`src/rtl/punc_control_unit.sv`:
```
// PUNC control unit: Moore FSM sequencing fetch, decode and up to
// three execute states for the LC-3 style instruction set.
module punc_control_unit #(
    parameter bit HALT_ON_RESERVED = 1'b1
) (
    input  logic        clk,
    input  logic        rst,
    input  logic [15:0] ir,
    output logic        halted,
    output logic        ir_ld,
    output logic        pc_clr,
    output logic        pc_up,
    output logic        pc_ld,
    output logic        jmp_ret_jsrr,
    output logic        mem_wr_en,
    output logic [2:0]  mem_r_addr_sel,
    output logic        state2_sti,
    output logic        str,
    output logic        rf_wr_en,
    output logic [2:0]  rf_wr_addr,
    output logic [2:0]  rf_r_addr_0,
    output logic [2:0]  rf_r_addr_1,
    output logic [1:0]  rf_w_data_sel,
    output logic [1:0]  alu_sel,
    output logic        add_const,
    output logic [3:0]  sext_select,
    output logic [10:0] const_n,
    output logic        cc_en,
    output logic        n,
    output logic        z,
    output logic        p
);

    typedef enum logic [2:0] {
        INIT, FETCH, DECODE, EX1, EX2, EX3, HALT
    } state_t;

    localparam logic [3:0] OP_BR  = 4'h0;
    localparam logic [3:0] OP_ADD = 4'h1;
    localparam logic [3:0] OP_LD  = 4'h2;
    localparam logic [3:0] OP_ST  = 4'h3;
    localparam logic [3:0] OP_JSR = 4'h4;
    localparam logic [3:0] OP_AND = 4'h5;
    localparam logic [3:0] OP_LDR = 4'h6;
    localparam logic [3:0] OP_STR = 4'h7;
    localparam logic [3:0] OP_RS0 = 4'h8;
    localparam logic [3:0] OP_NOT = 4'h9;
    localparam logic [3:0] OP_LDI = 4'hA;
    localparam logic [3:0] OP_STI = 4'hB;
    localparam logic [3:0] OP_JMP = 4'hC;
    localparam logic [3:0] OP_RS1 = 4'hD;
    localparam logic [3:0] OP_LEA = 4'hE;
    localparam logic [3:0] OP_HLT = 4'hF;

    state_t state, state_nx;

    logic [3:0] op;
    logic [2:0] dr;
    logic [2:0] base;
    logic       go_halt;

    assign op   = ir[15:12];
    assign dr   = ir[11:9];
    assign base = ir[8:6];
    assign go_halt = (op == OP_HLT) ||
        (HALT_ON_RESERVED && (op == OP_RS0 || op == OP_RS1));

    // State register; reset forces INIT at once, even mid-instruction
    always_ff @(posedge clk or posedge rst) begin
        if (rst) state <= INIT;
        else     state <= state_nx;
    end

    // Next-state and Moore outputs from state plus the held IR
    always_comb begin
        state_nx       = state;
        halted         = 1'b0;
        ir_ld          = 1'b0;
        pc_clr         = 1'b0;
        pc_up          = 1'b0;
        pc_ld          = 1'b0;
        jmp_ret_jsrr   = 1'b0;
        mem_wr_en      = 1'b0;
        mem_r_addr_sel = 3'd0;
        state2_sti     = 1'b0;
        str            = 1'b0;
        rf_wr_en       = 1'b0;
        rf_wr_addr     = 3'd0;
        rf_r_addr_0    = 3'd0;
        rf_r_addr_1    = 3'd0;
        rf_w_data_sel  = 2'd0;
        alu_sel        = 2'd0;
        add_const      = 1'b0;
        sext_select    = 4'b0000;
        const_n        = 11'd0;
        cc_en          = 1'b0;
        n              = 1'b0;
        z              = 1'b0;
        p              = 1'b0;
        unique case (state)
            INIT: begin
                pc_clr   = 1'b1;
                state_nx = FETCH;
            end
            FETCH: begin
                ir_ld    = 1'b1;
                pc_up    = 1'b1;
                state_nx = DECODE;
            end
            DECODE: state_nx = go_halt ? HALT : EX1;
            EX1: begin
                state_nx = FETCH;
                case (op)
                    OP_ADD, OP_AND, OP_NOT: begin
                        rf_r_addr_0 = base;
                        rf_r_addr_1 = ir[2:0];
                        alu_sel     = (op == OP_ADD) ? 2'd1 :
                                      (op == OP_AND) ? 2'd2 : 2'd3;
                        rf_wr_en    = 1'b1;
                        rf_wr_addr  = dr;
                        cc_en       = 1'b1;
                        if (op != OP_NOT) begin
                            add_const   = ir[5];
                            sext_select = 4'b1000;
                            const_n     = {6'd0, ir[4:0]};
                        end
                    end
                    OP_BR: begin
                        {n, z, p}   = ir[11:9];
                        sext_select = 4'b0010;
                        const_n     = {2'd0, ir[8:0]};
                    end
                    OP_JMP: begin
                        rf_r_addr_0  = base;
                        jmp_ret_jsrr = 1'b1;
                        pc_ld        = 1'b1;
                    end
                    OP_JSR: begin
                        rf_wr_en      = 1'b1;
                        rf_wr_addr    = 3'd7;
                        rf_w_data_sel = 2'd1;
                        pc_ld         = 1'b1;
                        if (ir[11]) begin
                            sext_select = 4'b0001;
                            const_n     = ir[10:0];
                        end else begin
                            rf_r_addr_0  = base;
                            jmp_ret_jsrr = 1'b1;
                        end
                    end
                    OP_LD, OP_LEA: begin
                        state_nx      = EX2;
                        sext_select   = 4'b0010;
                        const_n       = {2'd0, ir[8:0]};
                        rf_wr_en      = 1'b1;
                        rf_wr_addr    = dr;
                        mem_r_addr_sel = (op == OP_LD) ? 3'd1 : 3'd0;
                        rf_w_data_sel = (op == OP_LD) ? 2'd2 : 2'd3;
                    end
                    OP_LDR: begin
                        state_nx       = EX2;
                        mem_r_addr_sel = 3'd4;
                        rf_r_addr_0    = base;
                        alu_sel        = 2'd1;
                        add_const      = 1'b1;
                        sext_select    = 4'b0100;
                        const_n        = {5'd0, ir[5:0]};
                        rf_wr_en       = 1'b1;
                        rf_wr_addr     = dr;
                        rf_w_data_sel  = 2'd2;
                    end
                    OP_LDI, OP_STI: begin
                        state_nx       = EX2;
                        mem_r_addr_sel = 3'd1;
                        sext_select    = 4'b0010;
                        const_n        = {2'd0, ir[8:0]};
                    end
                    OP_ST: begin
                        rf_r_addr_0 = dr;
                        sext_select = 4'b0010;
                        const_n     = {2'd0, ir[8:0]};
                        mem_wr_en   = 1'b1;
                    end
                    OP_STR: begin
                        str         = 1'b1;
                        rf_r_addr_0 = base;
                        rf_r_addr_1 = dr;
                        add_const   = 1'b1;
                        sext_select = 4'b0100;
                        const_n     = {5'd0, ir[5:0]};
                        alu_sel     = 2'd1;
                        mem_wr_en   = 1'b1;
                    end
                    default: ;
                endcase
            end
            EX2: begin
                state_nx = FETCH;
                case (op)
                    OP_LD, OP_LDR, OP_LEA: begin
                        rf_r_addr_0 = dr;
                        cc_en       = 1'b1;
                    end
                    OP_LDI: begin
                        state_nx       = EX3;
                        mem_r_addr_sel = 3'd2;
                        rf_wr_en       = 1'b1;
                        rf_wr_addr     = dr;
                        rf_w_data_sel  = 2'd2;
                    end
                    OP_STI: begin
                        state2_sti  = 1'b1;
                        rf_r_addr_0 = dr;
                        mem_wr_en   = 1'b1;
                    end
                    default: ;
                endcase
            end
            EX3: begin
                state_nx    = FETCH;
                rf_r_addr_0 = dr;
                cc_en       = 1'b1;
            end
            HALT: halted = 1'b1;
            default: state_nx = INIT;
        endcase
    end

endmodule
```
`config.mk`:
```
export PLATFORM = asap7
export DESIGN_NAME = punc_control_unit
export DESIGN_NICKNAME = d
export VERILOG_FILES = /design/src/rtl/punc_control_unit.sv
export SDC_FILE = /design/constraint.sdc
export NUM_CORES = 1
export LEC_CHECK = 0
export ABC_AREA = 1
export BUFFER_PORTS_ARGS = -buffer_cell BUFx2_ASAP7_75t_R
export CORE_MARGIN = 1.2
export CORE_UTILIZATION = 50
export CORNER = BC
export CTS_CLUSTER_DIAMETER = 25
export DETAILED_ROUTE_END_ITERATION = 8
export HOLD_SLACK_MARGIN = 2.0
export PLACE_DENSITY = 0.94
export SLEW_MARGIN = 20
export SYNTH_ARGS = -nofsm -noshare
export SYNTH_HDL_FRONTEND = slang
export SYNTH_SLANG_ARGS = --single-unit
```
`constraint.sdc`:
```
# times in ps, capacitances in fF
create_clock -name clk -period 320 [get_ports clk]
set_clock_uncertainty 15 [all_clocks]
set_input_delay 64 -clock clk [delete_from_list [all_inputs] [get_ports clk]]
set_output_delay 64 -clock clk [all_outputs]
set_load 2 [all_outputs]
```
# Word-level counts from Yosys, hierarchy flattened
# Index checks and enable logic that the tools add are counted.
[totals]
regBits = 3
input_bits = 18
out_inout_bits = 46
[op_classes]
n_eq_ne = 22
muxes = 62
reduce_logical = 18
[op_table]
columns = ["cell", "n"]
rows = [
  ["case mux 11 bit (4 select lines)", 1],
  ["equality test 4 bit, second input constant", 8],
  ["two-way mux 1 bit", 28],
  ["case mux 3 bit (3 select lines)", 3],
  ["case mux 3 bit (2 select lines)", 4],
  ["two-way mux 11 bit", 2],
  ["two-way mux 3 bit", 7],
  ["case mux 3 bit (6 select lines)", 1],
  ["OR reduction 6 bit", 3],
  ["equality test 4 x 3 -> 1 bit, second input constant", 4],
  ["case mux 4 bit (4 select lines)", 1],
  ["OR reduction 2 bit", 6],
  ["equality test 3 bit, second input constant", 3],
  ["equality test 4 x 2 -> 1 bit, second input constant", 2],
  ["two-way mux 2 bit", 4],
  ["two-way mux 4 bit", 2],
  ["case mux 1 bit (2 select lines)", 4],
  ["case mux 2 bit (2 select lines)", 2],
  ["OR reduction 7 bit", 1],
  ["equality test 3 x 2 -> 1 bit, second input constant", 2],
  ["case mux 2 bit (3 select lines)", 1],
  ["OR reduction 3 bit", 2],
  ["two-way mux 5 bit", 1],
  ["OR reduction 5 bit", 1],
  ["other kinds (8)", 9],
]

# Logic depth before layout (Yosys ltp)
# Gate-level depths: netlist (run 1).
[depth]
word_depth = 5
mapped_depth = 8
depth_no_buf = 7

# Worst setup path before layout (run 1)
# OpenSTA, ideal clock, no wires.
[synth_timing]
path_kind = "input -> output"
start = "in ir[12]"
end = "out const_n[0]"
arrival_ps = 174.7
t_required_ps = 241.0
slack_ps = 66.3
path_stages = 8
path_buffers = 1
path_cell_list = "BUFx6f INVx3 NAND2x2 NOR2x2 NOR2x2 AOI21x1 OAI21x1 NOR2x1"
[synth_between]
elab_chain_len = 4
[synth_lines]
columns = ["item", "line", "source"]
rows = [
  ["from (decl)", "8", "input logic [15:0] ir,"],
  ["equality test 4 x 2 -> 1 bit (tied with other cells)", "113", "case (op)"],
  ["OR reduction 6 bit (no line) (tied with other cells)", "n/a", ""],
  ["case mux 11 bit (4 select lines) (*)", "113", ""],
  ["two-way mux 11 bit (*)", "100", "unique case (state)"],
  ["to (decl)", "27", "output logic [10:0] const_n,"],
]
# Every way passes the cells marked *; elsewhere a longest branch is shown, timed or not.

# Worst setup path in the final report (run 1)
[layout_timing]
start = "reg state[1]"
end = "out const_n[2]"
[layout_between]
elab_chain_len = 2
[layout_lines]
columns = ["item", "line", "source"]
rows = [
  ["from (decl)", "55", "state_t state, state_nx;"],
  ["from (signal assigned)", "71", "else state <= state_nx;"],
  ["equality test 3 x 2 -> 1 bit", "100", ""],
  ["two-way mux 11 bit", "100", ""],
]
# Every way passes these cells.

==> results of run 1 <==
==> cells in the final DEF (no fill, tap or decap), types with 6 or more instances in the layout <==
cell,count
NAND2x1,7
NOR2x2,6
AO21x1,13
NOR2x1,18
BUFx2,67
OAI21x1,15
INVx1,15
AND2x2,17
AND3x1,15
==> worst max path at each step <==
stage                               startpoint         end  slack, ps  depth (start not counted)
after global routing      state[1]$_DFFE_PP0N_  const_n[2]          7                          7
after global placement                  ir[12]  const_n[0]         32                          8
after detailed placement                ir[12]  const_n[2]         29                          8
final                     state[1]$_DFFE_PP0N_  const_n[2]         17                          7
after CTS                 state[1]$_DFFE_PP0N_  const_n[2]         19                          7
after floorplan                         ir[12]  const_n[0]         66                          8
==> area by class of cell <==
class | count | area (um2)
clock buffers | 4 | 0.292
fillers | 160 | 7.20
inverters | 19 | 0.919
multi-input cells | 115 | 12.1
flip-flops and latches | 3 | 1.14
well taps | 38 | 1.11
tie cells | 3 | 0.131
repair buffers | 65 | 4.77
==> through the flow <==
step,cells,utilization (%)
6_report,247,74.0
2_1_floorplan,149,-
3_3_place_gp,243,72.9
4_1_cts,247,74.0
3_5_place_dp,243,72.9
5_1_grt,247,74.0
==> routing by layer <==
layer  up-vias  global-route usage (%)  wire length, um
M1         605                       -                -
M2         749                    15.9              128
M3         110                    15.3              177
M4          30                    4.20               59
M5           0                    3.46               30
M6           0                       0                0
M7           -                       0                0
==> synthesized netlist by cell type (all sizes together) (2+ instances only) <==
master and number:
AND3 15, AND2 17, OA21 4, NAND3 5, BUF 9, AO21 13
AO32 4, DFFASRHQN 3, AOI21 2, OAI21 15, NOR2 24, INV 19
NAND2 11
==> power breakdown <==
| part | leakage, nW | switching (mW) | internal, mW |
|---|---|---|---|
| Clock | 0.174 | 0.00694 | 0.0163 |
| Sequential | 0.340 | 0.0110 | 0.0239 |
| Combinational | 13.2 | 0.109 | 0.0816 |
| Total | 13.7 | 0.127 | 0.122 |
==> logic make-up after synthesis <==
family	synth area share (%)
AO/OA/AOI/OAI	28.4
flip-flops	7.54
buffers and inverters	11.7
AND/OR/NAND/NOR	52.1
other	0.290
==> critical path, stage by stage, from the launching register on <==
cell and delay, ps:
DFFASRHQNx1 53, INVx1 20, AND3x1 30, INVx1 23, AOI21x1 32, OAI21x1 12, NOR2x1 9, BUFx2 17
==> flow_summary.toml, run 1 <==
[placed_design]
pre_cts_ws_ps = 28.9
dp_hpwl_um = 353
place_area_um2 = 20.2
port_buffers = 63
gp_congestion = 0.503

[clock_network]
cts_max_level = 1
path_clk_slew_ps = 7
worstSkewPairLatency_ps = 25
cts_tree = "done"
cts_setup_buffers = 0
clkSinkCount = 3
holdBufCountCts = 0
cts_buffers = 3
cts_root_buf = "BUFx2"
cts.path.max_buffers = 2
cts_resized = 0

[finish]
n_antenna_cell = 0
areaGrowthSynthToFinish_pct = 35.8
drive_above_1_share_pct = 51.2
reg_top3 = "state x3"
stdcell_area_um2 = 20.5
largest_register = "state"
final_nets = 228
largest_reg_flops = 3

[setup_path]
critPathKind = "reg2out"
r2r-start = "state[1]$_DFFE_PP0N_"
cp-start-kind = "flop"
worstSetupEndpointType = "primary output"
regToRegSetupSlack_ps = 131
worstPathRequired_ps = 241
cp_max_fo = 6
r2r_cells = 5
arrival_ps = 224
r2r-end = "state[2]$_DFFE_PP0N_"

[yosys]
ys_ff_latch = 3
ys_seq_area_share_pct = 7.54
ys_warn_count = 1
yosysTopAreaCellShare_pct = 11.6
netlist.top_cell.by_area = "OAI21x1"
async_flop_share_pct = 100
synth.distinct_cells = 26
synthesis.instances = 147
syn_avg_cell_area_um2 = 0.103
synth_ff_type = "DFFASRHQNx1"
synth_area_um2 = 15.1
yosys-top-cells-area = "OAI21x1, NOR2x1, AND2x2"

[floorplanning]
die_x_um = 7.89
placementRows = 19
start_util_pct = 54.5
boundaryPins = 64
chipHeight_um = 7.89
dieArea_um2 = 62.3
core_area_um2 = 27.7

[global_route]
grt_pass1_vias = 1490
grt_max_degree = 15
grt-ovfl-total = 0
grt_pass1_wl_um = 655
grt_usage_pct = 7.93

[timing]
slew_headroom_pct = 84.8
worst_pin_slew_ps = 48.6
finalHoldViolCount = 0
setup_viol = 0
hold_slack_ps = 24.3
fmax_mhz = 3300
rsz0062_at_grt = "no"
fin_crit_ps = 303
finalSetupTns_ps = 0
finalCritPeriodShare_pct = 94.6
drv_slew = 0
fin_ws_ps = 17.3

[pwr]
total_power_mw = 0.249
p_leak_nw = 13.7
powerDensity_nw_per_um2 = 12200
irDropWorstVdd_mv = 9.25

[route]
drt-vias-per-instance = 6.05
wire_per_inst_um = 1.60
remaining_drc_errors = 0
via_count = 1494
wl_um = 395
drt_iter0_markers = 27
dr.pass1.iters = 2
postRouteAntennaNets = 0

[run]
maxCapViolations = 0

[min_path]
hold_path.class = "in2async"

[run_status]
status = "completed"
No activity file was read; power rests on OpenSTA's default activity.
==> run 2: changes to the inputs <==
Settings changed: BUFFER_PORTS_ARGS -buffer_cell BUFx2_ASAP7_75t_R to -buffer_cell BUFx3_ASAP7_75t_R.
==> run 2 against run 1 <==
  * Global-route usage increased by 0.52 points
  * First-iteration DRC count shrank 15%
  * Utilization is 3.8 points higher
  * Clock power up 5%
  * Sequential share of layout area fell by 0.27 points
  * Highest routed layer unchanged
  * Combinational power up 9%
  * Non-clock buffer count is the same
  * Sequential power hardly changed
  * Largest cell class unchanged
==> flow_summary.toml, run 2 (synthesis results as in run 1) <==
[run_status]
status = "completed"

[timing]
finalSetupTns_ps = 0
finalHoldViolCount = 0
fin_crit_ps = 304
slew_headroom_pct = 86.3
setup_viol = 0
worst_pin_slew_ps = 43.7
drv_slew = 0
fmax_mhz = 3290
finalCritPeriodShare_pct = 95.0
rsz0062_at_grt = "no"

[finish]
reg_top3 = "state x3"
layout_commonest_cell = "BUFx3"
final_cell_mix = "BUFx3, NOR2x1, AND2x2"
largest_reg_flops = 3
stdcell_area_um2 = 21.6
num-fill-cells = 161
n_antenna_cell = 0
areaGrowthSynthToFinish_pct = 42.9
final_nets = 228
drive_above_1_share_pct = 52.2
largest_register = "state"
utilization_pct = 77.8

[min_path]
hold_path.class = "in2async"

[setup_path]
cp-start-kind = "flop"
worstSetupEndpointType = "primary output"
cp_max_fo = 22
r2r_cells = 5
critPathKind = "reg2out"
worstPathRequired_ps = 241
arrival_ps = 225

[route]
drt_iter0_markers = 23
postRouteAntennaNets = 0
remaining_drc_errors = 0
wire_per_inst_um = 1.72
wl_um = 424
via_count = 1541
dr.pass1.iters = 2
drt-vias-per-instance = 6.24

[pwr]
irDropWorstVdd_mv = 8.11
powerDensity_nw_per_um2 = 12500
p_leak_nw = 15.8

[global_route]
grt-ovfl-total = 0
grt_usage_pct = 8.45
grt_pass1_wl_um = 676
grt_pass1_vias = 1538
grt_max_degree = 23

[floorplanning]
core_area_um2 = 27.7
boundaryPins = 64
start_util_pct = 54.5
dieArea_um2 = 62.3
die_x_um = 7.89
chipHeight_um = 7.89
placementRows = 19

[clock_network]
cts.path.max_buffers = 2
cts_buffers = 3
path_clk_slew_ps = 8
cts_max_level = 1
worstSkewPairLatency_ps = 25
cts_tree = "done"
holdBufCountCts = 0
clkSinkCount = 3
cts_root_buf = "BUFx2"

[placed_design]
place_area_um2 = 21.1
gp_congestion = 0.526
port_buffers = 63
dp_hpwl_um = 366

[run]
maxCapViolations = 0
## run 2: path summary, 6_finish.rpt
| kind | start | end | slack, ps |
|---|---|---|---|
| min | rst | state[0]$_DFFE_PP0N_ | 22 |
| min in group clk | state[0]$_DFFE_PP0N_ | state[1]$_DFFE_PP0N_ | 45 |
| max in group asynchronous | rst | state[2]$_DFFE_PP0N_ | 258 |
| min reg2reg | state[0]$_DFFE_PP0N_ | state[1]$_DFFE_PP0N_ | 45 |
| max | state[0]$_DFFE_PP0N_ | const_n[1] | 16 |
| max reg2reg | state[0]$_DFFE_PP0N_ | state[2]$_DFFE_PP0N_ | 125 |
## run 2: power by group
group | switching (mW) | internal [mW]
logic | 0.113 | 0.0961
registers | 0.0112 | 0.0239
clock network | 0.00800 | 0.0163
## run 2: critical path: stages (launching register included)
cell,delay [ps]
DFFASRHQNx1,55
INVx1,19
AND3x2,35
BUFx6f,24
OA21x2,27
OAI21x1,9
NOR2x1,9
BUFx3,15
## run 2: cell type report
cell class | instances | area, um2 | share of cell area [%]
Tap cell | 38 | 1.11 | 5.14
Inverter | 19 | 0.933 | 4.33
Multi-Input combinational cell | 115 | 12.2 | 56.4
Sequential cell | 3 | 1.14 | 5.27
Tie cell | 3 | 0.131 | 0.609
Timing Repair Buffer | 65 | 5.80 | 26.9
Clock buffer | 4 | 0.292 | 1.35
## run 2: per-layer routing
layer  up-vias  global-route usage, %  wire length [um]
M4          33                   4.41                61
M3         110                   16.9               200
M7           -                      0                 0
M1         604                      -                 -
M5           0                   3.53                28
M2         794                   16.5               133
M6           0                      0                 0
## run 2: stage by stage
stage                     setup slack (ps)  power [mW]  instances  hold WS, ps
after floorplan                       66.3       0.188        149         39.7
after global placement                34.7       0.237        242         42.8
after detailed placement              28.2       0.241        242         44.5
after CTS                           0.0760       0.266        246         22.3
after global routing                  7.34       0.280        247         22.5
final                                 16.1       0.269        247         22.4
## run 2: timing repair
action,CTS,global route
endpoints found under the hold margin,0,0
setup endpoints to repair,0,6
resized for setup,0,2
setup buffers,0,1
